**config.mk**
```make
export PLATFORM = ihp-sg13g2
export DESIGN_NAME = connection_block_dbuf
export DESIGN_NICKNAME = d
export VERILOG_FILES = /design/src/rtl/connection_block_dbuf.sv
export SDC_FILE = /design/constraint.sdc
export NUM_CORES = 1
export LEC_CHECK = 0
export ABC_AREA = 1
export BUFFER_PORTS_ARGS = -buffer_cell sg13g2_buf_4
export CORE_MARGIN = 25
export CORE_UTILIZATION = 30
export DETAILED_ROUTE_END_ITERATION = 12
export SYNTH_ARGS = -nofsm -noshare
export SYNTH_HDL_FRONTEND = slang
export SYNTH_SLANG_ARGS = --single-unit
```
**constraint.sdc**
```tcl
create_clock -name scan_clk -period 0.8 [get_ports scan_clk]
set_input_delay 0.04 -clock scan_clk [delete_from_list [all_inputs] [get_ports scan_clk]]
set_output_delay 0.04 -clock scan_clk [all_outputs]
set_load 0.005 [all_outputs]
```
**src/rtl/connection_block_dbuf.sv**
```systemverilog
// Double-buffered connection block: per-output track mux with optional
// output register. Configuration is shifted into a shadow register and
// only copied into the active register by a commit that sees exactly
// CFG_BITS shifts since the last commit attempt.
module connection_block_dbuf #(
  parameter int CHANNEL_ONEWAY_WIDTH = 4,
  parameter int NUM_OUTS             = 2
) (
  input  logic                            scan_clk,
  input  logic                            reset,
  input  logic [CHANNEL_ONEWAY_WIDTH-1:0] tracks_0,
  input  logic [CHANNEL_ONEWAY_WIDTH-1:0] tracks_1,
  input  logic                            scan_en,
  input  logic                            scan_in,
  output logic                            scan_out,
  input  logic                            cfg_commit,
  output logic [NUM_OUTS-1:0]             out,
  output logic                            cfg_valid,
  output logic                            cfg_error
);

  localparam int MUX_SIZE = 2 * CHANNEL_ONEWAY_WIDTH / NUM_OUTS;
  localparam int SEL_BITS = $clog2(MUX_SIZE);
  localparam int FIELD    = SEL_BITS + 1;
  localparam int CFG_BITS = NUM_OUTS * FIELD;
  // Counter must hold CFG_BITS+1 so over-shifting stays distinguishable.
  localparam int CNT_W    = $clog2(CFG_BITS + 2);

  logic [CFG_BITS-1:0] shadow;
  logic [CFG_BITS-1:0] active;
  logic [CNT_W-1:0]    bit_cnt;
  logic [NUM_OUTS-1:0] out_q;
  logic [NUM_OUTS-1:0] mux_val;
  logic [NUM_OUTS-1:0] reg_en;
  logic                commit_ok;

  // Saturating increment: parks at CFG_BITS+1 so any excess shift is remembered.
  function automatic logic [CNT_W-1:0] sat_inc(input logic [CNT_W-1:0] cnt);
    if (cnt == CNT_W'(CFG_BITS + 1))
      return cnt;
    return cnt + CNT_W'(1);
  endfunction

  assign commit_ok = cfg_commit && !scan_en && (bit_cnt == CNT_W'(CFG_BITS));
  assign scan_out  = shadow[0];

  // Shadow shift register; LSB-first so the first bit in lands at bit 0.
  always_ff @(posedge scan_clk) begin
    if (reset)
      shadow <= '0;
    else if (scan_en)
      shadow <= {scan_in, shadow[CFG_BITS-1:1]};
  end

  // Shift counter; every commit attempt restarts the count.
  always_ff @(posedge scan_clk) begin
    if (reset)
      bit_cnt <= '0;
    else if (cfg_commit)
      bit_cnt <= '0;
    else if (scan_en)
      bit_cnt <= sat_inc(bit_cnt);
  end

  // Active configuration and status flags, updated only on commit attempts.
  always_ff @(posedge scan_clk) begin
    if (reset) begin
      active    <= '0;
      cfg_valid <= 1'b0;
      cfg_error <= 1'b0;
    end else if (commit_ok) begin
      active    <= shadow;
      cfg_valid <= 1'b1;
      cfg_error <= 1'b0;
    end else if (cfg_commit) begin
      cfg_error <= 1'b1;
    end
  end

  // ---- stage boundary: combinational mux -> output register ----
  // Output register samples every mux each cycle regardless of reg_en.
  always_ff @(posedge scan_clk) begin
    if (reset)
      out_q <= '0;
    else
      out_q <= mux_val;
  end

  // Output k sees tracks k, k+NUM_OUTS, ... interleaved across both directions.
  for (genvar k = 0; k < NUM_OUTS; k++) begin : g_out
    logic [MUX_SIZE-1:0] mux_in;
    logic [SEL_BITS-1:0] sel;

    for (genvar j = 0; j < MUX_SIZE; j++) begin : g_in
      if (j % 2 == 0) begin : g_dir0
        assign mux_in[j] = tracks_0[k + NUM_OUTS * (j / 2)];
      end else begin : g_dir1
        assign mux_in[j] = tracks_1[k + NUM_OUTS * (j / 2)];
      end
    end

    assign sel        = active[k*FIELD +: SEL_BITS];
    assign reg_en[k]  = active[k*FIELD + SEL_BITS];
    assign mux_val[k] = mux_in[sel];
    assign out[k]     = cfg_valid & (reg_en[k] ? out_q[k] : mux_val[k]);
  end

endmodule

```
==> results of run 1 <==
logic make-up after synthesis:
| kind of cell | count (synthesis) | share of synthesized area (%) |
|---|---|---|
| DFF | 19 | 52.4 |
| xor gates and xnor gates | 1 | 0.817 |
| buffers and inverters | 22 | 8.99 |
| other | 1 | 0.409 |
| and+or+nand+nor | 55 | 27.2 |
| AOI/OAI and AO/OA | 20 | 10.2 |
metal layers:
layer	GRT usage, %	up-vias	part of all wire [%]
Metal1	-	475	-
Metal2	6.96	322	57
Metal3	4.73	4	43
Metal4	0	0	0.34
Metal5	0	-	0
final cells by class:
type                            instances  area, um2  area share [%]
Clock buffer                            7       87.1            3.65
Clock inverter                          1       5.44           0.228
Inverter                               18        103            4.33
Multi-Input combinational cell         76        713            29.9
Sequential cell                        19        936            39.2
Tie cell                               19        138            5.78
Timing Repair Buffer                   32        405            16.9
sequential cells by signal, summed over array words and instances, names as in the netlist:
| register | count |
|---|---|
| bit_cnt | 3 |
| cfg_valid | 1 |
| active | 6 |
| shadow | 6 |
| cfg_error | 1 |
| out_q | 2 |
worst reg2reg max path, stage by stage (launching register included):
cell and delay, ns:
sg13g2_dfrbpq_2 0.19, sg13g2_inv_2 0.03, sg13g2_nor3_2 0.09, sg13g2_and2_2 0.20
sg13g2_nor2_2 0.06, sg13g2_nor2_2 0.05
worst paths after layout:
path	to	slack [ns]
worst max-delay path	out[1]	0.02
worst min-delay path	shadow[5]	0.02
worst max register to register	active[0]	0.07
worst min register to register	bit_cnt[2]	0.31
cells in the mapped netlist:
cell,number,area share (%)
sg13g2_nand3_1,11,5.6
sg13g2_inv_1,18,5.5
sg13g2_tiehi,1,0.41
sg13g2_nor2_2,14,8.6
sg13g2_buf_8,2,2.7
sg13g2_nand2_1,21,8.6
sg13g2_a21oi_1,10,5.1
sg13g2_nor2b_1,1,0.51
sg13g2_and2_1,1,0.51
sg13g2_nor3_2,1,0.92
sg13g2_dfrbpq_1,19,52
sg13g2_xor2_1,1,0.82
sg13g2_o21ai_1,10,5.1
sg13g2_nor2_1,6,2.5
sg13g2_buf_1,2,0.82
power groups by stage:
| stage | Sequential (W) | Clock, W | Combinational [W] |
|---|---|---|---|
| after CTS | 0.00133 | 0.000491 | 0.000129 |
| after global placement | 0.00134 | 0 | 0.000111 |
| final | 0.00133 | 0.000476 | 0.000130 |
| after detailed placement | 0.00134 | 0 | 0.000115 |
| after global routing | 0.00133 | 0.000531 | 0.000146 |
| after floorplan | 0.00134 | 0 | 0.0000587 |
stage by stage:
step	setup WS (ns)	hold WS [ns]	setup TNS (ns)	std cells	cell area, um2
6_report	0.0157	0.0179	0	172	2390
5_1_grt	-0.0729	0.00620	-0.139	172	2390
4_1_cts	-0.00757	0.0155	-0.00757	174	2390
3_5_place_dp	0.00917	0.194	0	156	2150
3_3_place_gp	0.0352	0.192	0	156	2150
2_1_floorplan	0.000472	0.0936	0	136	1910
what timing repair did:
item / in CTS / in global routing
endpoints found under the setup margin: 3 / 6
pin swaps: 4 / 4
hold buffers: 2 / 0
setup buffers: 8 / 0
hold endpoints to repair: 2 / 0
resized for setup: 12 / 6
==> summary.txt, run 1 <==
Setup path
  • Worst setup path start: active[3]
  • Delay of the slowest cell on the worst path: about 0.20 ns
  • Required time of the worst setup path: 0.76 ns
  • Cell Chain, Critical Path: inv_2 -> nand2_1 -> nand3_1 -> nand2_2 -> a21oi_2 -> buf_8
  • Gate family responsible for the most delay along the worst path: flip-flops
  • Crit. End Element: output pin
  • Arrival time at the worst endpoint: roughly 0.74 ns
  • Slowest library cell on the worst path: sg13g2_dfrbpq_2
  • Buffers & Inverters on Critical Path: 2
  • Worst r2r path cells: 5
  • Startpoint Class: register
  • Critical R2R Launch: bit_cnt[1]
  • Top fanout value on the critical path: 4
  • Stages on the worst setup path: 6
  • Type of the setup path with the least slack: reg -> out

Yosys
  • Gate count after technology mapping: 118
  • Netlist area before placement: about 1800 um2
  • Post-synthesis register bit count: 19
  • Synthesized area divided by synthesized cell count: ~15 um2
  • Sequential area share after synthesis: 52.4%
  • Count of yosys warnings during synthesis: 1
  • Post-synthesis cell type count: 15

Drt
  • WL Metal3: around 1300 um
  • Length of routed Metal4 wiring: around 10 um
  • Wire length on Metal2: between 1500 and 2000 um
  • Count of nets left with antenna violations after detail routing: 0
  • Wire length reported by the detailed router: slightly below 3000 um
  • Detailed router's first-iteration violation count: 37
  • Residual DRC count: 0
  • Via-to-Cell Ratio: about 4.7
  • Iteration count of the initial detailed-routing pass: 4
  • Detailed-route via count: ~800
  • Routed wire length per instance: approximately 17 um

Pwr
  • Reported leakage power: 201 nW
  • Post-layout total power: approximately 0.0019 W
  • Worst VDD drop: between 0.01 and 0.015 V
  • Design internal power: ~0.0016 W
  • Part of the power in the clock network: about a quarter
  • Pwr Density: roughly 810 nW/um2
  • Part of the total power dissipated in combinational logic: under 10%
  • Net Sw Power: approximately 0.00029 W
  • Sw Ratio: 14.9%
  • Sequential power share: 68.6%

Global routing
  • Maximum number of pins on one net before global-route repair: 9
  • First-pass GRT wire length: slightly above 5000 um
  • Total routing resource utilization after global routing: 2.86%
  • Number of antenna violations at the first check in global routing: 0
  • Number of global-route vias before repair: 868
  • Total overflow reported by the global router: 0

STA
  • Final-report max-slew violation count: 0
  • RSZ-0062 raised after global routing: yes
  • Clock Skew: between 0.006 and 0.007 ns
  • Post-layout minimum cycle time: around 0.78 ns
  • Total setup violations reported at the end of the flow: 0
  • Pins over their fanout limit: 0
  • Final Hold Vio Count: 0
  • Slew at the pin closest to its max-slew limit: between 0.15 and 0.2 ns
  • Remaining max-slew budget at the tightest pin: between 90% and 100%
  • Final worst path period share: roughly 98%
  • Maximum operating frequency: about 1300 MHz

Clock network
  • Clock tree root buffer cell: sg13g2_buf_4
  • Clk slew on worst S/H paths: roughly 0.04 ns
  • Clock sinks: 19
  • CTS buffer count: 5
  • Maximum level of the CTS H-tree: 2
  • Worst skew pair latency: roughly 0.19 ns
  • Number of buffers between clock root and the deepest sink: 2
  • CTS tree: done

Place
  • Placer Congestion: 0.516
  • Port Buffer Count: 17
  • Half-perimeter wire length after placement: around 2400 um

Cells and area
  • Final #Nets: ~180
  • Most frequent cells in the layout: 21 x sg13g2_buf_4, 19 x sg13g2_tiehi, 17 x sg13g2_nand2_1
  • Fillcell total: approximately 360
  • Most common cell after layout, fill and taps aside: sg13g2_buf_4
  • Fraction of layout cells with a size suffix above 1: between 30% and 40%
  • P&R area growth vs syn: 34.4%
  • Antenna diode count: 0
  • Fraction of the core area covered by cells at the end of the flow: about 44%

Die
  • Die H: 127 um
  • Horizontal extent of the die: around 130 um
  • Die area: around 16,000 um2
  • Placeable core region: around 5500 um2
  • Count of boundary I/O pins: 18
  • Placement Rows: 19
  • Starting density of the core: between 30% and 40%
  • Tap cells: 0

Outcome
  • Result of the run: complete, no violations

Run
  • Number of violations of the max-capacitance limit: 0

Min path
  • Worst hold path cell count: 3
  • Critical hold path startpoint: scan_in
  • Worst hold path class: in -> reg
No activity file was read; power rests on OpenSTA's default activity.
==> run 2, diff against run 1 <==
--- a/config.mk
+++ b/config.mk
@@ -8,8 +8,9 @@
 export ABC_AREA = 1
 export BUFFER_PORTS_ARGS = -buffer_cell sg13g2_buf_4
 export CORE_MARGIN = 25
-export CORE_UTILIZATION = 30
+export CORE_UTILIZATION = 45
 export DETAILED_ROUTE_END_ITERATION = 12
+export PLACE_DENSITY = 0.7
 export SYNTH_ARGS = -nofsm -noshare
 export SYNTH_HDL_FRONTEND = slang
 export SYNTH_SLANG_ARGS = --single-unit
==> run 2 against run 1 <==
  * The run now ends with setup timing unresolved
  * First-iteration DRC count is 38% higher
  * Sequential power hardly changed
  * Wire length is 3.4% higher
  * Non-clock buffer count is 1 higher
  * Worst setup slack worse by 0.067 ns
  * Power is 6.5% lower
  * Via count is 4.2% higher
  * Global-route usage is 0.80 points higher
  * Fmax is 7.9% lower
  * Clock skew is 0.0038 ns higher
  * Count of clock-buffer cells in the layout stayed put
==> summary.txt, run 2 (synthesized netlist as in run 1, its figures left out) <==
Place
  • Post-Place Setup Slack: about 0.056 ns
  • Half-perimeter wire length after placement: around 2400 um
  • Port Buffer Count: 17
  • Placer Congestion: about 0.51

Min path
  • Critical hold path startpoint: scan_in
  • Worst hold path class: in -> reg
  • End point of the worst hold path: shadow[5]
  • Worst hold path cell count: 3

Outcome
  • Result of the run: complete, but fails checks
  • Failing checks: setup timing

Drt
  • Wire length on Metal2: approximately 1800 um
  • Detailed router's first-iteration violation count: 51
  • Length of routed Metal4 wiring: 76 um
  • Wire length reported by the detailed router: slightly above 3000 um
  • Iteration count of the initial detailed-routing pass: 4
  • Routed wire length per instance: ~18 um
  • Residual DRC count: 0
  • Detailed-route via count: about 840
  • WL Metal3: about 1200 um
  • Via-to-Cell Ratio: approximately 4.8
  • Count of nets left with antenna violations after detail routing: 0

Global routing
  • Maximum number of pins on one net before global-route repair: 9
  • Busiest grt layer: Metal2
  • Number of global-route vias before repair: slightly below 800
  • Metal3 Resource Use GR: under 10%
  • Total routing resource utilization after global routing: between 3 and 4%
  • GR Util Metal4: 0%
  • Metal2 GRT Util: a little over a tenth
  • First-pass GRT wire length: 4920 um
  • Number of antenna violations at the first check in global routing: 0
  • Total overflow reported by the global router: 0

Setup path
  • Startpoint Class: register
  • Worst r2r dst: out_q[1]
  • Worst r2r path cells: 8
  • Critical R2R Launch: active[3]
  • Crit. End Element: register
  • Arrival time at the worst endpoint: 0.93 ns
  • Top fanout value on the critical path: 4
  • Type of the setup path with the least slack: reg -> reg
  • Setup slack of the most critical reg-to-reg path: -0.05 ns
  • Worst setup path start: active[3]
  • Required time of the worst setup path: between 0.8 and 0.9 ns

STA
  • Remaining max-slew budget at the tightest pin: between 90% and 100%
  • Total setup violations reported at the end of the flow: 3
  • Pins over their fanout limit: 0
  • Worst hold slack after final layout: ~0.021 ns
  • Maximum operating frequency: 1170 MHz
  • Final-report max-slew violation count: 0
  • Final worst path period share: 106%
  • Final Hold Vio Count: 0
  • Setup ws final: -0.0514 ns
  • RSZ-0062 raised after global routing: yes
  • Post-layout minimum cycle time: around 0.85 ns
  • Clock Skew: 0.00981 ns
  • Slew at the pin closest to its max-slew limit: 0.130 ns

Die
  • Die H: ~110 um
  • Die area: about 13,000 um2
  • Starting density of the core: a little under half
  • Tap cells: 0
  • Placeable core region: approximately 3700 um2
  • Placement Rows: 16
  • Count of boundary I/O pins: 18
  • Horizontal extent of the die: about 110 um

Pwr
  • Design internal power: between 0.0015 and 0.002 W
  • Sequential power share: around three quarters
  • Sw Ratio: roughly 15%
  • Post-layout total power: 0.00181 W
  • Net Sw Power: 0.000278 W
  • Pwr Density: about 770 nW/um2
  • Reported leakage power: approximately 97 nW
  • Worst VDD drop: between 0.005 and 0.006 V
  • Part of the power in the clock network: roughly a fifth
  • Part of the total power dissipated in combinational logic: roughly 7.0%

Clock network
  • Number of buffers between clock root and the deepest sink: 2
  • Worst skew pair latency: between 0.15 and 0.2 ns
  • Clk slew on worst S/H paths: approximately 0.060 ns
  • Maximum level of the CTS H-tree: 2
  • Clock tree root buffer cell: sg13g2_buf_2
  • CTS buffer count: 5
  • Clock sinks: 19
  • CTS tree: done

Cells and area
  • Most frequent cells in the layout: 19 x sg13g2_tiehi, 17 x sg13g2_nand2_1, 16 x sg13g2_inv_1, 16 x sg13g2_dfrbpq_1, 16 x sg13g2_buf_4
  • Antenna diode count: 0
  • Final #Nets: roughly 190
  • P&R area growth vs syn: 32.6%
  • Fraction of layout cells with a size suffix above 1: a little under a third
  • Largest registers: active (6), shadow (6), bit_cnt (3)
  • Most common cell after layout, fill and taps aside: sg13g2_tiehi

Run
  • Number of violations of the max-capacitance limit: 0
==> run 2: cell types whose count changed in the layout (fill, tap and decap cells not counted) <==
cell | before | now
sg13g2_and2_1 | 0 | 1
sg13g2_and2_2 | 1 | 0
sg13g2_buf_1 | 11 | 12
sg13g2_buf_2 | 3 | 9
sg13g2_buf_4 | 21 | 16
sg13g2_dlygate4sd3_1 | 2 | 1
sg13g2_inv_2 | 3 | 2
sg13g2_inv_4 | 0 | 1
sg13g2_nor2_1 | 4 | 6
sg13g2_nor2_2 | 16 | 14
==> run 2: layer usage <==
layer,part of all wire [%],vias to the layer above
Metal4,2.5,0
Metal2,60,347
Metal5,0,-
Metal3,38,18
Metal1,-,470
==> run 2: through the flow <==
step	std cells	area, um2	TNS [ns]	utilization (%)
final	173	2360	-0.0928	62.9
after global routing	173	2360	-0.304	62.9
after CTS	172	2340	-0.0360	62.5
after detailed placement	157	2170	0	58.0
after global placement	157	2170	0	58.0
after floorplan	136	1910	0	-
==> run 2: layout make-up <==
| type | instances | area, um2 |
|---|---|---|
| fillers | 211 | 1390 |
| flip-flops and latches | 19 | 936 |
| multi-input cells | 76 | 704 |
| repair buffers | 33 | 405 |
| tie cells | 19 | 138 |
| inverters | 18 | 107 |
| clock buffers | 7 | 59.9 |
| clock inverters | 1 | 5.44 |
==> run 2: how the worst max path moves through the flow <==
stage	cells after the start	slack (ns)	endpoint
after floorplan	5	0.0005	active[0]
after global placement	6	0.08	active[4]
after detailed placement	6	0.06	active[3]
after CTS	6	-0.02	out[1]
after global routing	6	-0.12	out[1]
final	8	-0.05	out_q[1]
==> run 2: power by group through the flow <==
stage / Combinational [W] / Sequential (W) / Clock (W)
after floorplan: 0.0000587 / 0.00134 / 0
after global placement: 0.000110 / 0.00134 / 0
after detailed placement: 0.000114 / 0.00134 / 0
after CTS: 0.000124 / 0.00132 / 0.000380
after global routing: 0.000142 / 0.00132 / 0.000428
final: 0.000127 / 0.00132 / 0.000360
==> run 2: what timing repair did <==
| item | in CTS | in global routing |
|---|---|---|
| setup buffers | 6 | 1 |
| endpoints found under the setup margin | 2 | 5 |
| hold buffers | 1 | 0 |
| hold endpoints to repair | 3 | 0 |
| pin swaps | 1 | 0 |
| resized for setup | 11 | 3 |
==> run 2: critical path: stages (launching register included) <==
cell             delay, ns
sg13g2_dfrbpq_2       0.23
sg13g2_nand2_1        0.07
sg13g2_nand3_1        0.07
sg13g2_nand2_2        0.06
sg13g2_buf_1          0.08
sg13g2_buf_1          0.06
sg13g2_buf_1          0.06
sg13g2_buf_1          0.06
sg13g2_nor2_1         0.05
==> run 3, diff against run 2 <==
--- a/config.mk
+++ b/config.mk
@@ -11,6 +11,7 @@
 export CORE_UTILIZATION = 45
 export DETAILED_ROUTE_END_ITERATION = 12
 export PLACE_DENSITY = 0.7
+export RECOVER_POWER = 100
 export SYNTH_ARGS = -nofsm -noshare
 export SYNTH_HDL_FRONTEND = slang
 export SYNTH_SLANG_ARGS = --single-unit
==> run 3 against run 2 <==
  * Non-clock buffer count is the same
  * Critical path type unchanged
  * Worst setup slack lost 0.0012 ns
  * The run still ends with setup timing unresolved
  * Largest power group unchanged
  * Design area shrank 0.46%
  * Critical path depth is the same
  * Highest routed layer unchanged
==> summary.txt, run 3 (synthesized netlist as in run 1, its figures left out) <==
Drt
  • Count of nets left with antenna violations after detail routing: 0
  • Routed wire length per instance: ~18 um
  • Via-to-Cell Ratio: ~4.8
  • Wire length reported by the detailed router: between 3000 and 4000 um
  • Detailed router's first-iteration violation count: between 40 and 50
  • Residual DRC count: 0
  • Detailed-route via count: 839
  • Iteration count of the initial detailed-routing pass: 4

Global routing
  • First-pass GRT wire length: just under 5000 um
  • Number of global-route vias before repair: slightly below 800
  • Total overflow reported by the global router: 0
  • Number of antenna violations at the first check in global routing: 0
  • Maximum number of pins on one net before global-route repair: 9
  • Total routing resource utilization after global routing: 3.66%

STA
  • RSZ-0062 raised after global routing: yes
  • Final worst path period share: 107%
  • Total setup violations reported at the end of the flow: 3
  • Setup ws final: -0.0525 ns
  • Remaining max-slew budget at the tightest pin: 94.8%
  • Slew at the pin closest to its max-slew limit: roughly 0.13 ns
  • Maximum operating frequency: about 1200 MHz
  • Pins over their fanout limit: 0
  • Clock Skew: ~0.011 ns
  • Final Hold Vio Count: 0
  • Post-layout minimum cycle time: around 0.85 ns
  • Final-report max-slew violation count: 0

Place
  • Half-perimeter wire length after placement: 2360 um
  • Post-Place Setup Slack: 0.0558 ns
  • Placer Congestion: ~0.5
  • Dpl cell area: between 2000 and 2500 um2
  • Post-Place Cells: 157
  • Port Buffer Count: 17

Cells and area
  • Most frequent cells in the layout: 19 x sg13g2_tiehi, 17 x sg13g2_nand2_1, 17 x sg13g2_dfrbpq_1, 16 x sg13g2_inv_1
  • Antenna diode count: 0
  • Post-route design area: approximately 2300 um2
  • Fraction of the core area covered by cells at the end of the flow: 62.6%
  • P&R area growth vs syn: 32.0%
  • Final Instance Count excl. Fillers: about 170
  • Final #Nets: ~190
  • Fraction of layout cells with a size suffix above 1: roughly 29%
  • Largest registers: active (6), shadow (6), bit_cnt (3)
  • Most common cell after layout, fill and taps aside: sg13g2_tiehi

Die
  • Count of boundary I/O pins: 18
  • Placement Rows: 16
  • Placeable core region: 3740 um2
  • Tap cells: 0
  • Die H: 113 um
  • Starting density of the core: 47.4%
  • Die area: between 10,000 and 15,000 um2
  • Horizontal extent of the die: between 100 and 150 um

Setup path
  • Gate family responsible for the most delay along the worst path: buffers and inverters
  • Type of the setup path with the least slack: reg -> reg
  • Required time of the worst setup path: about 0.88 ns
  • Buffers & Inverters on Critical Path: 4
  • Slowest library cell on the worst path: sg13g2_dfrbpq_2
  • Arrival time at the worst endpoint: slightly above 0.9 ns
  • Crit. End Element: register
  • Most Frequent Cell on Critical Path: sg13g2_buf_1
  • Delay of the slowest cell on the worst path: ~0.23 ns
  • Cell Chain, Critical Path: nand2_1 -> nand3_1 -> nand2_2 -> buf_1 -> buf_1 -> buf_1 -> buf_1 -> nor2_1
  • Top fanout value on the critical path: 4
  • Startpoint Class: register

Clock network
  • Maximum level of the CTS H-tree: 2
  • Clk slew on worst S/H paths: 0.07 ns
  • Clock tree root buffer cell: sg13g2_buf_2
  • CTS buffer count: 5
  • CTS tree: done
  • Number of buffers between clock root and the deepest sink: 2
  • Worst skew pair latency: 0.19 ns
  • Clock sinks: 19

Min path
  • Worst hold path class: in -> reg

Pwr
  • Worst VDD drop: roughly 0.0056 V
  • Reported leakage power: between 90 and 100 nW
  • Post-layout total power: roughly 0.0018 W
  • Pwr Density: 770 nW/um2

Outcome
  • Result of the run: complete, but fails checks
  • Failing checks: setup timing

Run
  • Number of violations of the max-capacitance limit: 0
run 3: cell types whose count changed in the layout (fill, tap and decap cells not counted), sizes merged:
| cell | previous run | this run |
|---|---|---|
| dlygate4sd1 | 0 | 1 |
| dlygate4sd2 | 0 | 2 |
| buf | 39 | 36 |
run 3: worst register-to-register path, stage by stage, from the launching register on:
cell             delay (ns)
sg13g2_dfrbpq_2        0.23
sg13g2_nand2_1         0.07
sg13g2_nand3_1         0.07
sg13g2_nand2_2         0.06
sg13g2_buf_1           0.08
sg13g2_buf_1           0.06
sg13g2_buf_1           0.06
sg13g2_buf_1           0.06
sg13g2_nor2_1          0.05
run 3: final cells by class:
type | count | area, um2
Clock inverter | 1 | 5.44
Tie cell | 19 | 138
Clock buffer | 7 | 59.9
Timing Repair Buffer | 33 | 396
Fill cell | 214 | 1400
Multi-Input combinational cell | 76 | 704
Inverter | 18 | 107
Sequential cell | 19 | 934
run 3: worst paths after layout:
check,start,end,slack [ns],cells after the start
max,active[3],out_q[1],-0.05,8
min,scan_in,shadow[5],0.02,3
max reg2reg,active[3],out_q[1],-0.05,8
min reg2reg,shadow[5],shadow[4],0.32,2
run 3: metal layers:
metal	vias to the layer above	wire, um	GRT usage [%]
Metal1	470	-	-
Metal2	356	1850	10.6
Metal3	13	1170	4.75
Metal4	0	50	0
Metal5	-	0	0
run 3: timing repair:
item | 4_1_cts | 5_1_grt
endpoints found under the hold margin | 3 | 0
setup buffers | 6 | 1
pin swaps | 1 | 0
hold buffers | 1 | 0
gates resized for setup | 11 | 3
setup endpoints to repair | 2 | 5
run 3: where the power goes:
part	total, W	internal, W	switching, W
clock network	0.000362	0.000156	0.000206
logic	0.000126	0.0000612	0.0000643
registers	0.00132	0.00131	0.00000897
run 3: metrics by stage:
stage          TNS, ns  hold slack (ns)
2_1_floorplan        0           0.0936
6_report        -0.116           0.0201
3_3_place_gp         0            0.196
5_1_grt         -0.439          0.00176
3_5_place_dp         0            0.198
4_1_cts        -0.0360          0.00734
